### config.mk
export PLATFORM = asap7
export DESIGN_NAME = centroid_tracker
export DESIGN_NICKNAME = d
export VERILOG_FILES = /design/src/rtl/gesture_pkg.sv /design/src/rtl/seq_divider.sv /design/src/rtl/centroid_tracker.sv
export SDC_FILE = /design/constraint.sdc
export NUM_CORES = 1
export LEC_CHECK = 0
export ABC_AREA = 1
export BUFFER_PORTS_ARGS = -buffer_cell BUFx2_ASAP7_75t_R
export CAP_MARGIN = 25
export CORE_MARGIN = 0.75
export CORE_UTILIZATION = 40
export CORNER = TC
export CTS_BUF_LIST = BUFx8_ASAP7_75t_R
export DETAILED_ROUTE_END_ITERATION = 12
export MAX_ROUTING_LAYER = M5
export PLACE_DENSITY = 0.62
export SLEW_MARGIN = 20
export SYNTH_ARGS = -nofsm -noshare
export SYNTH_HDL_FRONTEND = slang
export SYNTH_SLANG_ARGS = --single-unit
### constraint.sdc
# times in ps, capacitances in fF
create_clock -name clock -period 488 [get_ports clock]
set_clock_uncertainty 20 [all_clocks]
set_input_delay 24.4 -clock clock [delete_from_list [all_inputs] [get_ports clock]]
set_output_delay 24.4 -clock clock [all_outputs]
set_load 0.5 [all_outputs]
### src/rtl/gesture_pkg.sv
// Shared definitions for the gesture pipeline: centroid FSM states and the
// default active-area size that the gesture FSMs also use for region lines.
package gesture_pkg;

    typedef enum logic [1:0] {
        ACCUM   = 2'd0,
        DIVIDE  = 2'd1,
        PUBLISH = 2'd2
    } centroid_state_t;

    localparam int DEFAULT_MAX_X = 1024;
    localparam int DEFAULT_MAX_Y = 768;

endpackage

### src/rtl/seq_divider.sv
// Restoring unsigned divider, one quotient bit per clock. The first bit is
// produced on the start edge itself, so a WIDTH-bit quotient takes WIDTH
// edges including the start edge; done pulses on the cycle after the last one.
module seq_divider #(
    parameter int WIDTH = 31
) (
    input  logic             clock,
    input  logic             reset_n,
    input  logic             start,
    input  logic [WIDTH-1:0] dividend,
    input  logic [WIDTH-1:0] divisor,
    output logic             busy,
    output logic             done,
    output logic [WIDTH-1:0] quotient
);

    localparam int CW = $clog2(WIDTH + 1);

    // dq_reg: remaining dividend bits leave at the top, quotient bits enter at the bottom
    logic [WIDTH-1:0] rem_reg, rem_next;
    logic [WIDTH-1:0] dq_reg, dq_next;
    logic [WIDTH-1:0] dvs_reg;
    logic [CW-1:0]    cnt_reg;
    logic             busy_reg, done_reg;
    logic             load;
    logic [WIDTH-1:0] rem_in, dq_in, dvs_in;
    logic [WIDTH:0]   trial, diff;

    assign load = start & ~busy_reg;

    // One restoring step, fed either by fresh operands (start) or by the running state
    always_comb begin
        rem_in = load ? '0       : rem_reg;
        dq_in  = load ? dividend : dq_reg;
        dvs_in = load ? divisor  : dvs_reg;
        trial  = {rem_in, dq_in[WIDTH-1]};
        diff   = trial - {1'b0, dvs_in};
        if (trial >= {1'b0, dvs_in}) begin
            rem_next = diff[WIDTH-1:0];
            dq_next  = {dq_in[WIDTH-2:0], 1'b1};
        end else begin
            rem_next = trial[WIDTH-1:0];
            dq_next  = {dq_in[WIDTH-2:0], 1'b0};
        end
    end

    // Iteration state; reset aborts any division in flight
    always_ff @(posedge clock) begin
        if (!reset_n) begin
            rem_reg  <= '0;
            dq_reg   <= '0;
            dvs_reg  <= '0;
            cnt_reg  <= '0;
            busy_reg <= 1'b0;
            done_reg <= 1'b0;
        end else begin
            done_reg <= 1'b0;
            if (load) begin
                rem_reg  <= rem_next;
                dq_reg   <= dq_next;
                dvs_reg  <= divisor;
                cnt_reg  <= CW'(WIDTH - 1);
                busy_reg <= 1'b1;
            end else if (busy_reg) begin
                rem_reg <= rem_next;
                dq_reg  <= dq_next;
                cnt_reg <= cnt_reg - 1'b1;
                if (cnt_reg == CW'(1)) begin
                    busy_reg <= 1'b0;
                    done_reg <= 1'b1;
                end
            end
        end
    end

    assign busy     = busy_reg;
    assign done     = done_reg;
    assign quotient = dq_reg;

endmodule

### src/rtl/centroid_tracker.sv
// Per-frame centroid of thresholded pixels. Sums and a match count run
// continuously; each frame_end snapshots them, and the FSM either divides
// (enough matches) or publishes a zero "not found" result. Outputs hold
// between frames.
module centroid_tracker
    import gesture_pkg::*;
#(
    parameter int H_WIDTH    = 11,
    parameter int V_WIDTH    = 10,
    parameter int MAX_X      = DEFAULT_MAX_X,
    parameter int MAX_Y      = DEFAULT_MAX_Y,
    parameter int CNT_WIDTH  = 20,
    parameter int SUM_WIDTH  = 31,
    parameter int MIN_PIXELS = 64
) (
    input  logic               clock,
    input  logic               reset_n,
    input  logic               pixel_valid,
    input  logic [H_WIDTH-1:0] hcount,
    input  logic [V_WIDTH-1:0] vcount,
    input  logic               pixel_match,
    input  logic               frame_end,
    output logic [15:0]        x,
    output logic [15:0]        y,
    output logic               found,
    output logic               centroid_valid,
    output logic               overrun
);

    if (MIN_PIXELS < 1) begin : g_min_pixels_check
        $error("centroid_tracker: MIN_PIXELS must be at least 1");
    end

    localparam logic [H_WIDTH:0]     X_LIMIT   = (H_WIDTH + 1)'(MAX_X);
    localparam logic [V_WIDTH:0]     Y_LIMIT   = (V_WIDTH + 1)'(MAX_Y);
    localparam logic [CNT_WIDTH-1:0] MIN_COUNT = CNT_WIDTH'(MIN_PIXELS);

    centroid_state_t state_reg, state_next;

    logic                           pix_hit;
    logic                           fe_accept, fe_collide, fe_pending_reg;
    logic                           count_ok;
    logic [CNT_WIDTH-1:0]           count_reg, count_acc, snap_cnt_reg;
    logic [1:0][SUM_WIDTH-1:0]      coord_ext, div_quot;
    logic [1:0]                     div_busy, div_done;
    logic                           div_start, pub_load, pub_found;
    logic [15:0]                    x_reg, y_reg;
    logic                           found_reg, overrun_reg;

    assign pix_hit = pixel_valid & pixel_match &
                     ({1'b0, hcount} < X_LIMIT) & ({1'b0, vcount} < Y_LIMIT);

    // A frame_end is only taken while idle with nothing queued; otherwise its frame is dropped
    assign fe_accept  = frame_end & (state_reg == ACCUM) & ~fe_pending_reg;
    assign fe_collide = frame_end & ~fe_accept;

    assign coord_ext[0] = SUM_WIDTH'(hcount);
    assign coord_ext[1] = SUM_WIDTH'(vcount);
    assign count_acc    = count_reg + CNT_WIDTH'(pix_hit);
    assign count_ok     = snap_cnt_reg >= MIN_COUNT;

    genvar gi;
    generate
        for (gi = 0; gi < 2; gi++) begin : g_axis
            logic [SUM_WIDTH-1:0] sum_reg, sum_acc, snap_reg;

            // The pixel on the frame_end cycle still belongs to the closing frame
            assign sum_acc = sum_reg + (pix_hit ? coord_ext[gi] : '0);

            // Per-axis running sum, cleared at every frame boundary
            always_ff @(posedge clock) begin
                if (!reset_n) begin
                    sum_reg  <= '0;
                    snap_reg <= '0;
                end else begin
                    sum_reg <= frame_end ? '0 : sum_acc;
                    if (fe_accept) begin
                        snap_reg <= sum_acc;
                    end
                end
            end

            seq_divider #(
                .WIDTH(SUM_WIDTH)
            ) u_div (
                .clock   (clock),
                .reset_n (reset_n),
                .start   (div_start),
                .dividend(snap_reg),
                .divisor (SUM_WIDTH'(snap_cnt_reg)),
                .busy    (div_busy[gi]),
                .done    (div_done[gi]),
                .quotient(div_quot[gi])
            );
        end
    endgenerate

    // Match counter, frame snapshot and the accepted-frame handoff flag
    always_ff @(posedge clock) begin
        if (!reset_n) begin
            count_reg      <= '0;
            snap_cnt_reg   <= '0;
            fe_pending_reg <= 1'b0;
        end else begin
            count_reg      <= frame_end ? '0 : count_acc;
            fe_pending_reg <= fe_accept;
            if (fe_accept) begin
                snap_cnt_reg <= count_acc;
            end
        end
    end

    // FSM state register
    always_ff @(posedge clock) begin
        if (!reset_n) begin
            state_reg <= ACCUM;
        end else begin
            state_reg <= state_next;
        end
    end

    // Next state, divider start and result-load strobes
    always_comb begin
        state_next = state_reg;
        div_start  = 1'b0;
        pub_load   = 1'b0;
        pub_found  = 1'b0;
        case (state_reg)
            ACCUM: begin
                if (fe_pending_reg) begin
                    if (count_ok) begin
                        state_next = DIVIDE;
                        div_start  = 1'b1;
                    end else begin
                        state_next = PUBLISH;
                        pub_load   = 1'b1;
                    end
                end
            end
            DIVIDE: begin
                if ((&div_done) && !(|div_busy)) begin
                    state_next = PUBLISH;
                    pub_load   = 1'b1;
                    pub_found  = 1'b1;
                end
            end
            PUBLISH: state_next = ACCUM;
            default: state_next = ACCUM;
        endcase
    end

    // Result registers load on entry to PUBLISH so they change together with centroid_valid
    always_ff @(posedge clock) begin
        if (!reset_n) begin
            x_reg       <= '0;
            y_reg       <= '0;
            found_reg   <= 1'b0;
            overrun_reg <= 1'b0;
        end else begin
            if (pub_load) begin
                x_reg     <= pub_found ? 16'(div_quot[0]) : 16'd0;
                y_reg     <= pub_found ? 16'(div_quot[1]) : 16'd0;
                found_reg <= pub_found;
            end
            if (fe_collide) begin
                overrun_reg <= 1'b1;
            end
        end
    end

    assign x              = x_reg;
    assign y              = y_reg;
    assign found          = found_reg;
    assign centroid_valid = (state_reg == PUBLISH);
    assign overrun        = overrun_reg;

endmodule

**Yosys cells after proc, flatten, opt, wreduce, memory -nomap -nowiden**

Cells that the tools add are included.

- Magnitude comparators: 5
- Equality and inequality tests: 6
- Bitwise logic cells: 13
- Shift-type cells: 0
- Divide/modulo/power cells: 0
- Reductions and logical operators: 13
- $mul: 0
- Multiplexer cells: 46
- Add/subtract/negate cells: 7

Operators with widths:

| operator | count |
|---|---|
| $mux 31 | 16 |
| $ge 32x31->1 | 2 |
| $sub 31x31->31 | 2 |
| $mux 16 | 2 |
| $add 31x10->31 | 1 |
| $add 31x11->31 | 1 |
| $add 20x1->20 | 1 |
| $ge 20x7->1 const B | 1 |
| $mux 5 | 4 |
| $mux 1 | 17 |
| $lt 11x11->1 const B | 1 |
| $mux 11 | 1 |
| $eq 5x1->1 const B | 2 |
| $lt 10x10->1 const B | 1 |
| $mux 10 | 1 |
| $sub 5x1->5 const B | 2 |
| $and 1x1->1 | 8 |
| $reduce_or 2->1 | 4 |
| $mux 2 | 3 |
| $reduce_or 3->1 | 2 |
| $not 1->1 | 5 |
| $ne 2x2->1 const B | 2 |
| $pmux 2 s2 | 1 |
| $reduce_and 2->1 | 2 |
| 7 further kinds | 8 |

- Latch bits: 0
- Bits in writable memories: 0
- Output and inout bits: 35
- Memories kept: 0
- Memory bits (read-only): 0
- Register bits: 401
- Input port bits: 26
- Logic and storage cells: 116

**Logic depth before layout (Yosys ltp)**

Gate-level depths: netlist of run 1.

- Depth after elaboration: 10
- Gate-level depth with buffers: 21
- Depth with buffers taken out: 19

**Hierarchy**

Synthesis of run 1 repeated with hierarchy kept, for this count alone.

- Cell total of the unflattened synthesis: 3501
- Area total of the unflattened synthesis: 402.131 µm²

By module, submodules not included:

| module | instances | area an instance (µm²) | cells an instance | sequential area each (µm²) |
|---|---|---|---|---|
| seq_divider | 2 | 121.349 | 1114 | 29.160 |
| centroid_tracker | 1 | 159.432 | 1273 | 58.612 |

**Worst setup path after synthesis of run 1**

No wires, ideal clock.

- Kind: input port to flip-flop
- From: input pixel_match
- To: register g_axis[1].snap_reg[26]
- Buffers on the path: 2
- Arrival time: 495.4 ps
- Library setup time: 21.1 ps
- Slack: -48.6 ps
- Stages: 19
- Data required time: 446.9 ps
- Path through: INVx1 > OR3x1 > NOR2x1 > BUFx3 > BUFx2 > AND2x2 > NAND2x1 > FAx1 > FAx1 > MAJx2 > AO21x1 > OA21x2 > OAI21x1 > NAND3x1 > INVx1 > NAND2x1 > OAI21x1 > OAI21x1 > AOI21x1

- Longest elaborated chain between the ends: 5

RTL lines:

| element | line | RTL |
|---|---|---|
| start, declared | centroid_tracker.sv:21 | `input logic pixel_match,` |
| $and 1x1->1 (2 in series) | centroid_tracker.sv:50 | `assign pix_hit = pixel_valid & pixel_match &` |
| $and 1x1->1 | centroid_tracker.sv:51 | `({1'b0, hcount} < X_LIMIT) & ({1'b0, vcount} < Y_LIMIT);` |
| $mux 10 | centroid_tracker.sv:68 | `assign sum_acc = sum_reg + (pix_hit ? coord_ext[gi] : '0);` |
| $add 31x10->31 | centroid_tracker.sv:68 |  |
| end signal, assigned | centroid_tracker.sv:78 | `snap_reg <= sum_acc;` |
| end, declared | centroid_tracker.sv:65 | `logic [SUM_WIDTH-1:0] sum_reg, sum_acc, snap_reg;` |

No other way between the ends.
A chain may end at the register's enable or synchronous reset.

**Worst setup path after layout of run 1**

- From: register state_reg[0]
- To: register g_axis[1].u_div.rem_reg[17]

- Longest elaborated chain between the ends: 8
- Elaborated cells between the ends (all ways): 12

RTL lines:

| element | line | RTL |
|---|---|---|
| start, declared | centroid_tracker.sv:38 | `centroid_state_t state_reg, state_next;` |
| start signal, assigned | centroid_tracker.sv:118 | `state_reg <= state_next;` |
| $logic_not 2->1 * | centroid_tracker.sv:128 | `case (state_reg)` |
| $mux 1 * | centroid_tracker.sv:128 |  |
| $and 1x1->1 * | seq_divider.sv:29 | `assign load = start & ~busy_reg;` |
| $mux 31, on equally long branches | -- |  |
| $sub 31x31->31 or $ge 32x31->1 (tied branches) | seq_divider.sv:37, seq_divider.sv:38 |  |
| $mux 31 | seq_divider.sv:38 | `if (trial >= {1'b0, dvs_in}) begin` |
| $mux 31 | seq_divider.sv:64 | `end else if (busy_reg) begin` |
| $mux 31 | seq_divider.sv:58 | `if (load) begin` |
| end signal, assigned | seq_divider.sv:59 | `rem_reg <= rem_next;` |
| end signal, assigned | seq_divider.sv:65 | `rem_reg <= rem_next;` |
| end, declared | seq_divider.sv:20 | `logic [WIDTH-1:0] rem_reg, rem_next;` |

Mark *: on every way between the ends. The rest lies on a longest branch, timed or not. The select of a mux whose other input is x is not followed.

==> flow_summary_export.csv, run 1 <==
group,metric,value,unit
sta,holdWs,7.45,ps
critical_path,crit_path_start_kind,"register",
routing,viasPerCell,6.79,
routing,drt_iter0_drc,329,
power_and_ir_drop,clkPwrFrac,0.160,
routing,top_layer,"M5",
cts,cts_buffers,49,
placement,post_dp_cell_area,433,um^2
sta,setup-violations-final,64,
synth,postSynthCellCount,3198,
hold_path,min_path_type,"input port to register",
routing,drtPass1Iterations,4,
critical_path,r2r-start,"state_reg[0]$_SDFFE_PN0P_",
hold_path,hold_path_depth,6,
floorplanning,rows,114,
power_and_ir_drop,power.internal,2.96,mW
synth,ys_seq_area_frac,0.307,
cells_and_area,fillCellCount,5031,
global_route,grt_usage,0.126,
routing,wl_per_cell,2.02,um
routing,wirelength,8370,um
critical_path,worst_path_dominant_cell_family,"buffers and inverters",
cts,clockBufferDepth,3,
synth,synthesis.nets,3231,
critical_path,crit_chain,"INVx1 > OR3x1 > BUFx3 > AOI21x1 > BUFx6f > NAND2x2 > BUFx3 > BUFx3 > NAND2x1 > AOI21x1 > NOR2x1 > NAND2x1 > OR2x2 > OAI21x1 > AOI21x1 > OAI21x1 > BUFx6f > BUFx12f > BUFx6f > AOI21x1 > AOI21x1",
critical_path,cp.arrival,577,ps
routing,dr_total_vias,28100,
floorplanning,io_pins,61,
synth,syn-cell-area,381,um^2
sta,min_period,523,ps
global_route,first_global_vias,26700,
global_route,grt_max_degree,126,
critical_path,worst_setup_path_end_kind,"register",
routing,wl_m3,4170,um
critical_path,slowest_stage,"DFFHQNx1",
critical_path,cpPeakStageDelay,55,ps
cts,root_buffer,"BUFx8",
critical_path,crit_required,542,ps
cts,cts_sinks,401,
critical_path,path_common_cell,"AOI21x1",
critical_path,worstSetupPathType,"register to register",
critical_path,rr_worst_depth,21,
synth,yosysUniqueCellTypes,34,
routing,ant_nets,0,
sta,rsz0062_at_grt,"true",
cells_and_area,area_growth,21.8,%
sta,fmax,1.91,GHz
cts,clk_pin_slew,15,ps
cells_and_area,design_area,464,um^2
sta,post-route-period-util,1.07,
synth,synth_area_leaders,"DFFHQNx1 (31%), AOI21x1 (11%), NOR2x1 (8.2%)",
power_and_ir_drop,switching_share,0.413,
cts,cts-htree-levels,2,
power_and_ir_drop,pwr-share-comb,0.613,
placement,hpwl,5960,um
hold_path,min-delay-start,"vcount[5]",
sta,relSlewSlack,0.258,
synth,syn_avg_cell_area,0.119,um^2
floorplanning,die_height,32.4,um
synth,ys_seq_elements,401,
placement,portBuffers,60,
floorplanning,fp.dieW,32.4,um
floorplanning,die_area,1050,um^2
hold_path,min_to,"g_axis[1].snap_reg[5]$_SDFFE_PN0P_",
synth,synth_ff_type,"DFFHQNx1",
global_route,grt_pass1_wl,13400,um
critical_path,cp_num_cells,21,
routing,wl_m4,494,um
floorplanning,coreArea,949,um^2
sta,fin_ws,-35.1,ps
placement,dp_slack,-42.5,ps
cells_and_area,post-route-util,0.489,
power_and_ir_drop,p_seq_frac,0.227,
synth,yosysWarnings,1,
power_and_ir_drop,p_leak,449,nW
placement,routabilityCongestion,0.651,
cells_and_area,drive_gt1_frac,0.338,
critical_path,crit_fanout,8,
synth,yosys.area.top_type,"DFFHQNx1",
power_and_ir_drop,pwr_density_cell,10900,nW/um^2
cells_and_area,nets,3847,
synth,synth_top_area_share,0.307,
cts,clk_latency,91,ps
cells_and_area,n_antenna_cell,0,
floorplanning,initial_utilization,0.401,
critical_path,cp-startpoint,"state_reg[0]$_SDFFE_PN0P_",
sta,tightestPinTransition,237,ps
sta,maxSlewViolCount,0,
critical_path,rrSetupSlack,-35,ps
critical_path,critPathBufInv,8,
global_route,grt_overflow,0,
power_and_ir_drop,power.switching,2.08,mW
sta,setup_tns,-1719,ps
cts,cts_tree,"done",
routing,drc,0,
sta,hold_violations,0,
run,cap_violations,0,
status,violations,"negative setup slack",
status,status,"finished, violations left",
power_and_ir_drop,vdd_ir_drop_max,4890,uV
routing,m2Wirelength,3570,um
critical_path,worstReg2RegEnd,"g_axis[1].u_div.rem_reg[17]$_SDFFE_PN0P_",
synth,async_flop_share,0,
-- layer usage --
metal  global-route usage  up-vias
M2                  0.240    15500
M5                 0.0132        0
M4                 0.0124      122
M6                      -        0
M7                      -        -
M3                  0.203      901
M1                      -    11600
-- logic make-up after synthesis --
group | Yosys count | synth area share
simple gates | 1001 | 0.248
compound gates | 1025 | 0.300
flops | 401 | 0.307
fa+ha+maj | 9 | 0.00444
xor+xnor | 125 | 0.0526
buf+inv | 637 | 0.0884
-- worst max path at each step --
| stage | end | slack (ps) |
|---|---|---|
| global route | g_axis[0].u_div.rem_reg[1]$_SDFFE_PN0P_ | -55 |
| CTS | g_axis[1].u_div.rem_reg[8]$_SDFFE_PN0P_ | -28 |
| floorplan | g_axis[0].u_div.rem_reg[1]$_SDFFE_PN0P_ | -26 |
| detailed placement | g_axis[1].u_div.rem_reg[17]$_SDFFE_PN0P_ | -42 |
| finish | g_axis[1].u_div.rem_reg[17]$_SDFFE_PN0P_ | -35 |
| global placement | g_axis[1].u_div.rem_reg[17]$_SDFFE_PN0P_ | -35 |
-- stage by stage --
stage / std cells / total power [mW]
floorplan: 3198 / 3.19
global placement: 3920 / 3.94
detailed placement: 3920 / 3.94
CTS: 4131 / 5.00
global route: 4141 / 5.23
finish: 4141 / 5.05
-- power groups by stage --
| stage | Combinational [mW] | Clock (mW) | Sequential, mW |
|---|---|---|---|
| after floorplan | 2.02 | 0 | 1.17 |
| after global placement | 2.76 | 0 | 1.18 |
| after detailed placement | 2.77 | 0 | 1.18 |
| after CTS | 3.04 | 0.818 | 1.15 |
| after global routing | 3.23 | 0.854 | 1.15 |
| final | 3.10 | 0.808 | 1.15 |
-- synthesized netlist by cell type (all sizes together), types with 15 or more instances --
cell type	count
OR3	65
AND3	70
BUF	163
OAI22	15
XOR2	112
INV	474
NAND3	25
AOI21	355
OAI21	235
NOR3	61
AND2	74
NAND2	324
AO21	185
DFFHQN	401
OA21	153
AO22	38
OA22	39
NOR2	359
-- cells in the final DEF (no fill, tap or decap), types with 38 or more instances in the layout --
cell type,n
DFFHQNx1,398
NOR3x1,54
BUFx2,103
INVx1,475
OAI21x1,235
OA21x2,153
BUFx6f,61
OA22x2,39
BUFx3,536
BUFx8,60
NAND2x1,287
AND2x2,73
AO21x1,185
AOI21x1,355
AO22x1,38
XOR2x2,112
AND3x1,68
NOR2x1,330
OR3x1,65
-- layout make-up --
type	instances	area, um^2	share of cell area
Multi-Input combinational cell	2160	235	0.507
Sequential cell	401	117	0.252
Timing Repair Buffer	728	69.5	0.150
Inverter	474	21.1	0.0455
Clock buffer	60	10.5	0.0226
Tap cell	286	8.34	0.0180
Clock inverter	32	2.22	0.00478
-- worst register-to-register path, stage by stage (launching register included) --
cell and delay [ps]:
DFFHQNx1 55, INVx1 15, OR3x1 38, BUFx3 24
AOI21x1 20, BUFx6f 26, NAND2x2 16, BUFx3 24
BUFx3 19, NAND2x1 13, AOI21x1 15, NOR2x1 15
NAND2x1 13, OR2x2 27, OAI21x1 21, AOI21x1 21
OAI21x1 22, BUFx6f 31, BUFx12f 25, BUFx6f 23
AOI21x1 11, AOI21x1 12
-- what timing repair did --
| action | in CTS | in global routing |
|---|---|---|
| cloned | 10 | 1 |
| setup buffers | 66 | 14 |
| setup endpoints to repair | 63 | 98 |
| pin swaps | 59 | 49 |
| hold buffers | 45 | 0 |
| hold endpoints to repair | 72 | 0 |
| resized for setup | 100 | 42 |
Power figures use the tool's default switching activity.
==> inputs of run 2 (changes only) <==
Settings changed: ABC_AREA 1 to 0.
==> run 2 against run 1 <==
  * The run still ends with negative setup slack unresolved
  * Combinational power hardly changed
  * Via count is 3.0% lower
  * Routed wire length is 0.38% lower
  * Sequential share of layout area is 2.8 points higher
  * Non-clock buffer count is 252 lower
==> flow_summary_export.csv, run 2 <==
group,metric,value,unit
placement,routabilityCongestion,0.659,
routing,wirelength,8340,um
power_and_ir_drop,switching_share,0.351,
global_route,first_global_vias,25000,
routing,ant_nets,0,
routing,drc,0,
placement,portBuffers,60,
synth,syn-cell-area,359,um^2
critical_path,slowest_stage,"DFFHQNx1",
critical_path,path_common_cell,"OR3x1",
routing,dr_total_vias,27200,
cells_and_area,n_antenna_cell,0,
critical_path,crit_chain,"OR3x1 > FAx1 > FAx1 > INVx1 > NAND2x1 > MAJx2 > AO221x1 > OA211x2 > OA21x2 > BUFx6f > OR3x1 > OR3x1 > XOR2x2 > AND2x2",
global_route,use_m3,0.199,
critical_path,rr_worst_depth,14,
global_route,grt.busiest_layer,"M2",
floorplanning,fp.dieW,31.5,um
cts,clk_latency,94,ps
run,cap_violations,0,
sta,maxSlewViolCount,0,
synth,yosysWarnings,1,
critical_path,worst_setup_path_end_kind,"register",
global_route,grt_max_degree,90,
synth,ys_seq_area_frac,0.326,
critical_path,cp.arrival,585,ps
critical_path,crit_fanout,4,
synth,synth_most_common_cell,"DFFHQNx1",
cells_and_area,finalNonFillerCells,3529,
sta,hold_violations,0,
floorplanning,io_pins,61,
status,violations,"negative setup slack",
global_route,groute.layer.m2.usage,0.246,
synth,yosysUniqueCellTypes,40,
critical_path,critPathBufInv,2,
cts,cts_sinks,401,
power_and_ir_drop,clkPwrFrac,0.161,
power_and_ir_drop,p_leak,409,nW
floorplanning,die_area,990,um^2
sta,min_period,526,ps
critical_path,crit_path_start_kind,"register",
global_route,grt_overflow,0,
hold_path,hold_path_depth,3,
cells_and_area,fillCellCount,4277,
power_and_ir_drop,vdd_ir_drop_max,5150,uV
routing,drtPass1Iterations,4,
hold_path,min_path_type,"input port to register",
floorplanning,die_height,31.5,um
critical_path,r2r-start,"g_axis[1].sum_reg[0]$_SDFF_PP0_",
synth,postSynthCellCount,2870,
critical_path,crit_required,547,ps
sta,setup-violations-final,102,
power_and_ir_drop,power.switching,1.80,mW
routing,drt_iter0_drc,630,
cts,clk_pin_slew,16,ps
cts,cts_buffers,50,
global_route,grt_usage,0.128,
sta,holdWs,5.07,ps
placement,dp.cells,3321,
cells_and_area,drive_gt1_frac,0.469,
synth,ys_seq_elements,401,
critical_path,cp-startpoint,"g_axis[1].sum_reg[0]$_SDFF_PP0_",
synth,synthesis.nets,2903,
synth,synth_top_area_share,0.326,
global_route,grt_pass1_wl,12900,um
global_route,use_m4,0.0163,
cells_and_area,multi_input_area,216,um^2
critical_path,cpPeakStageDelay,54,ps
sta,post-route-period-util,1.08,
status,status,"finished, violations left",
power_and_ir_drop,p_seq_frac,0.235,
floorplanning,rows,110,
power_and_ir_drop,total_power,5.12,mW
routing,viasPerCell,7.72,
cts,clockBufferDepth,3,
power_and_ir_drop,pwr_density_cell,12300,nW/um^2
placement,post_dp_cell_area,388,um^2
hold_path,min-delay-start,"reset_n",
critical_path,worstSetupPathType,"register to register",
critical_path,cp_num_cells,14,
placement,hpwl,5750,um
sta,rsz0062_at_grt,"true",
sta,tightestPinTransition,191,ps
floorplanning,initial_utilization,0.404,
sta,relSlewSlack,0.402,
floorplanning,coreArea,889,um^2
cells_and_area,final_common_cell,"DFFHQNx1",
sta,fin_ws,-38.0,ps
cells_and_area,design_area,417,um^2
synth,synth_common_cells,"DFFHQNx1 (401), INVx1 (353), OA211x2 (271)",
synth,synth_area_leaders,"DFFHQNx1 (33%), OA211x2 (8.8%), AND2x2 (6.4%)",
sta,setup_tns,-2453,ps
power_and_ir_drop,pwr-share-comb,0.604,
synth,synth_ff_type,"DFFHQNx1",
power_and_ir_drop,power.internal,3.32,mW
cts,cts-htree-levels,2,
cells_and_area,final-seq-area,117,um^2
sta,fmax,1.90,GHz
synth,async_flop_share,0,
synth,yosys.area.top_type,"DFFHQNx1",
cells_and_area,final_cell_mix,"DFFHQNx1 (399), INVx1 (371), OA211x2 (271)",
cts,cts_tree,"done",
routing,wl_per_cell,2.36,um
cells_and_area,area_growth,16.0,%
cts,root_buffer,"BUFx8",
synth,syn_avg_cell_area,0.125,um^2
critical_path,worst_path_dominant_cell_family,"simple AND/OR/NAND/NOR gates",
cells_and_area,nets,3247,
[run 2: logic make-up after synthesis]
group                    synth area share
AO/OA/AOI/OAI                       0.276
AND/OR/NAND/NOR                     0.217
flip-flops                          0.326
buffers and inverters              0.0817
XOR/XNOR                           0.0795
adder cells (fa/ha/maj)            0.0197
[run 2: final cells by class]
cell class	count	share of cell area
clock buffers	62	0.0260
clock inverters	29	0.00497
inverters	353	0.0371
multi-input cells	1932	0.518
flip-flops and latches	401	0.281
well taps	276	0.0193
repair buffers	476	0.114
[run 2: final timing paths]
kind,to,slack [ps]
worst max-delay path,g_axis[1].sum_reg[20]$_SDFF_PP0_,-38
worst min-delay path,g_axis[0].snap_reg[28]$_SDFFE_PN0P_,5
worst max register to register,g_axis[1].sum_reg[20]$_SDFF_PP0_,-38
worst min register to register,g_axis[0].u_div.quotient[30]$_SDFFE_PN0P_,40
[run 2: power groups by stage]
stage / clock network, mW / registers, mW / logic [mW]
finish: 0.821 / 1.20 / 3.09
global route: 0.867 / 1.21 / 3.20
CTS: 0.831 / 1.20 / 3.01
detailed placement: 0 / 1.23 / 2.66
global placement: 0 / 1.23 / 2.65
floorplan: 0 / 1.23 / 2.11
[run 2: timing repair]
item | 4_1_cts | 5_1_grt
setup endpoints to repair | 92 | 110
setup buffers | 52 | 11
resized for setup | 87 | 30
pin swaps | 85 | 60
hold buffers | 49 | 0
endpoints found under the hold margin | 67 | 0
cloned | 12 | 1
[run 2: worst register-to-register path, stage by stage (launching register included)]
cell and delay (ps):
DFFHQNx1 54, OR3x1 41, FAx1 32, FAx1 35, INVx1 28, NAND2x1 14, MAJx2 31, AO221x1 31
OA211x2 39, OA21x2 30, BUFx6f 20, OR3x1 35, OR3x1 42, XOR2x2 40, AND2x2 20
[run 2: routing by layer]
layer | wire [um] | part of all wire
M6 | 0 | 0
M5 | 144 | 0.017
M4 | 672 | 0.081
M3 | 4030 | 0.48
M2 | 3490 | 0.42
M7 | 0 | 0
[run 2: metrics by stage]
| stage | utilization | setup WS, ps |
|---|---|---|
| floorplan | - | -139 |
| global placement | 0.437 | -92.5 |
| detailed placement | 0.437 | -97.0 |
| CTS | 0.467 | -35.0 |
| global route | 0.469 | -48.3 |
| finish | 0.469 | -38.0 |
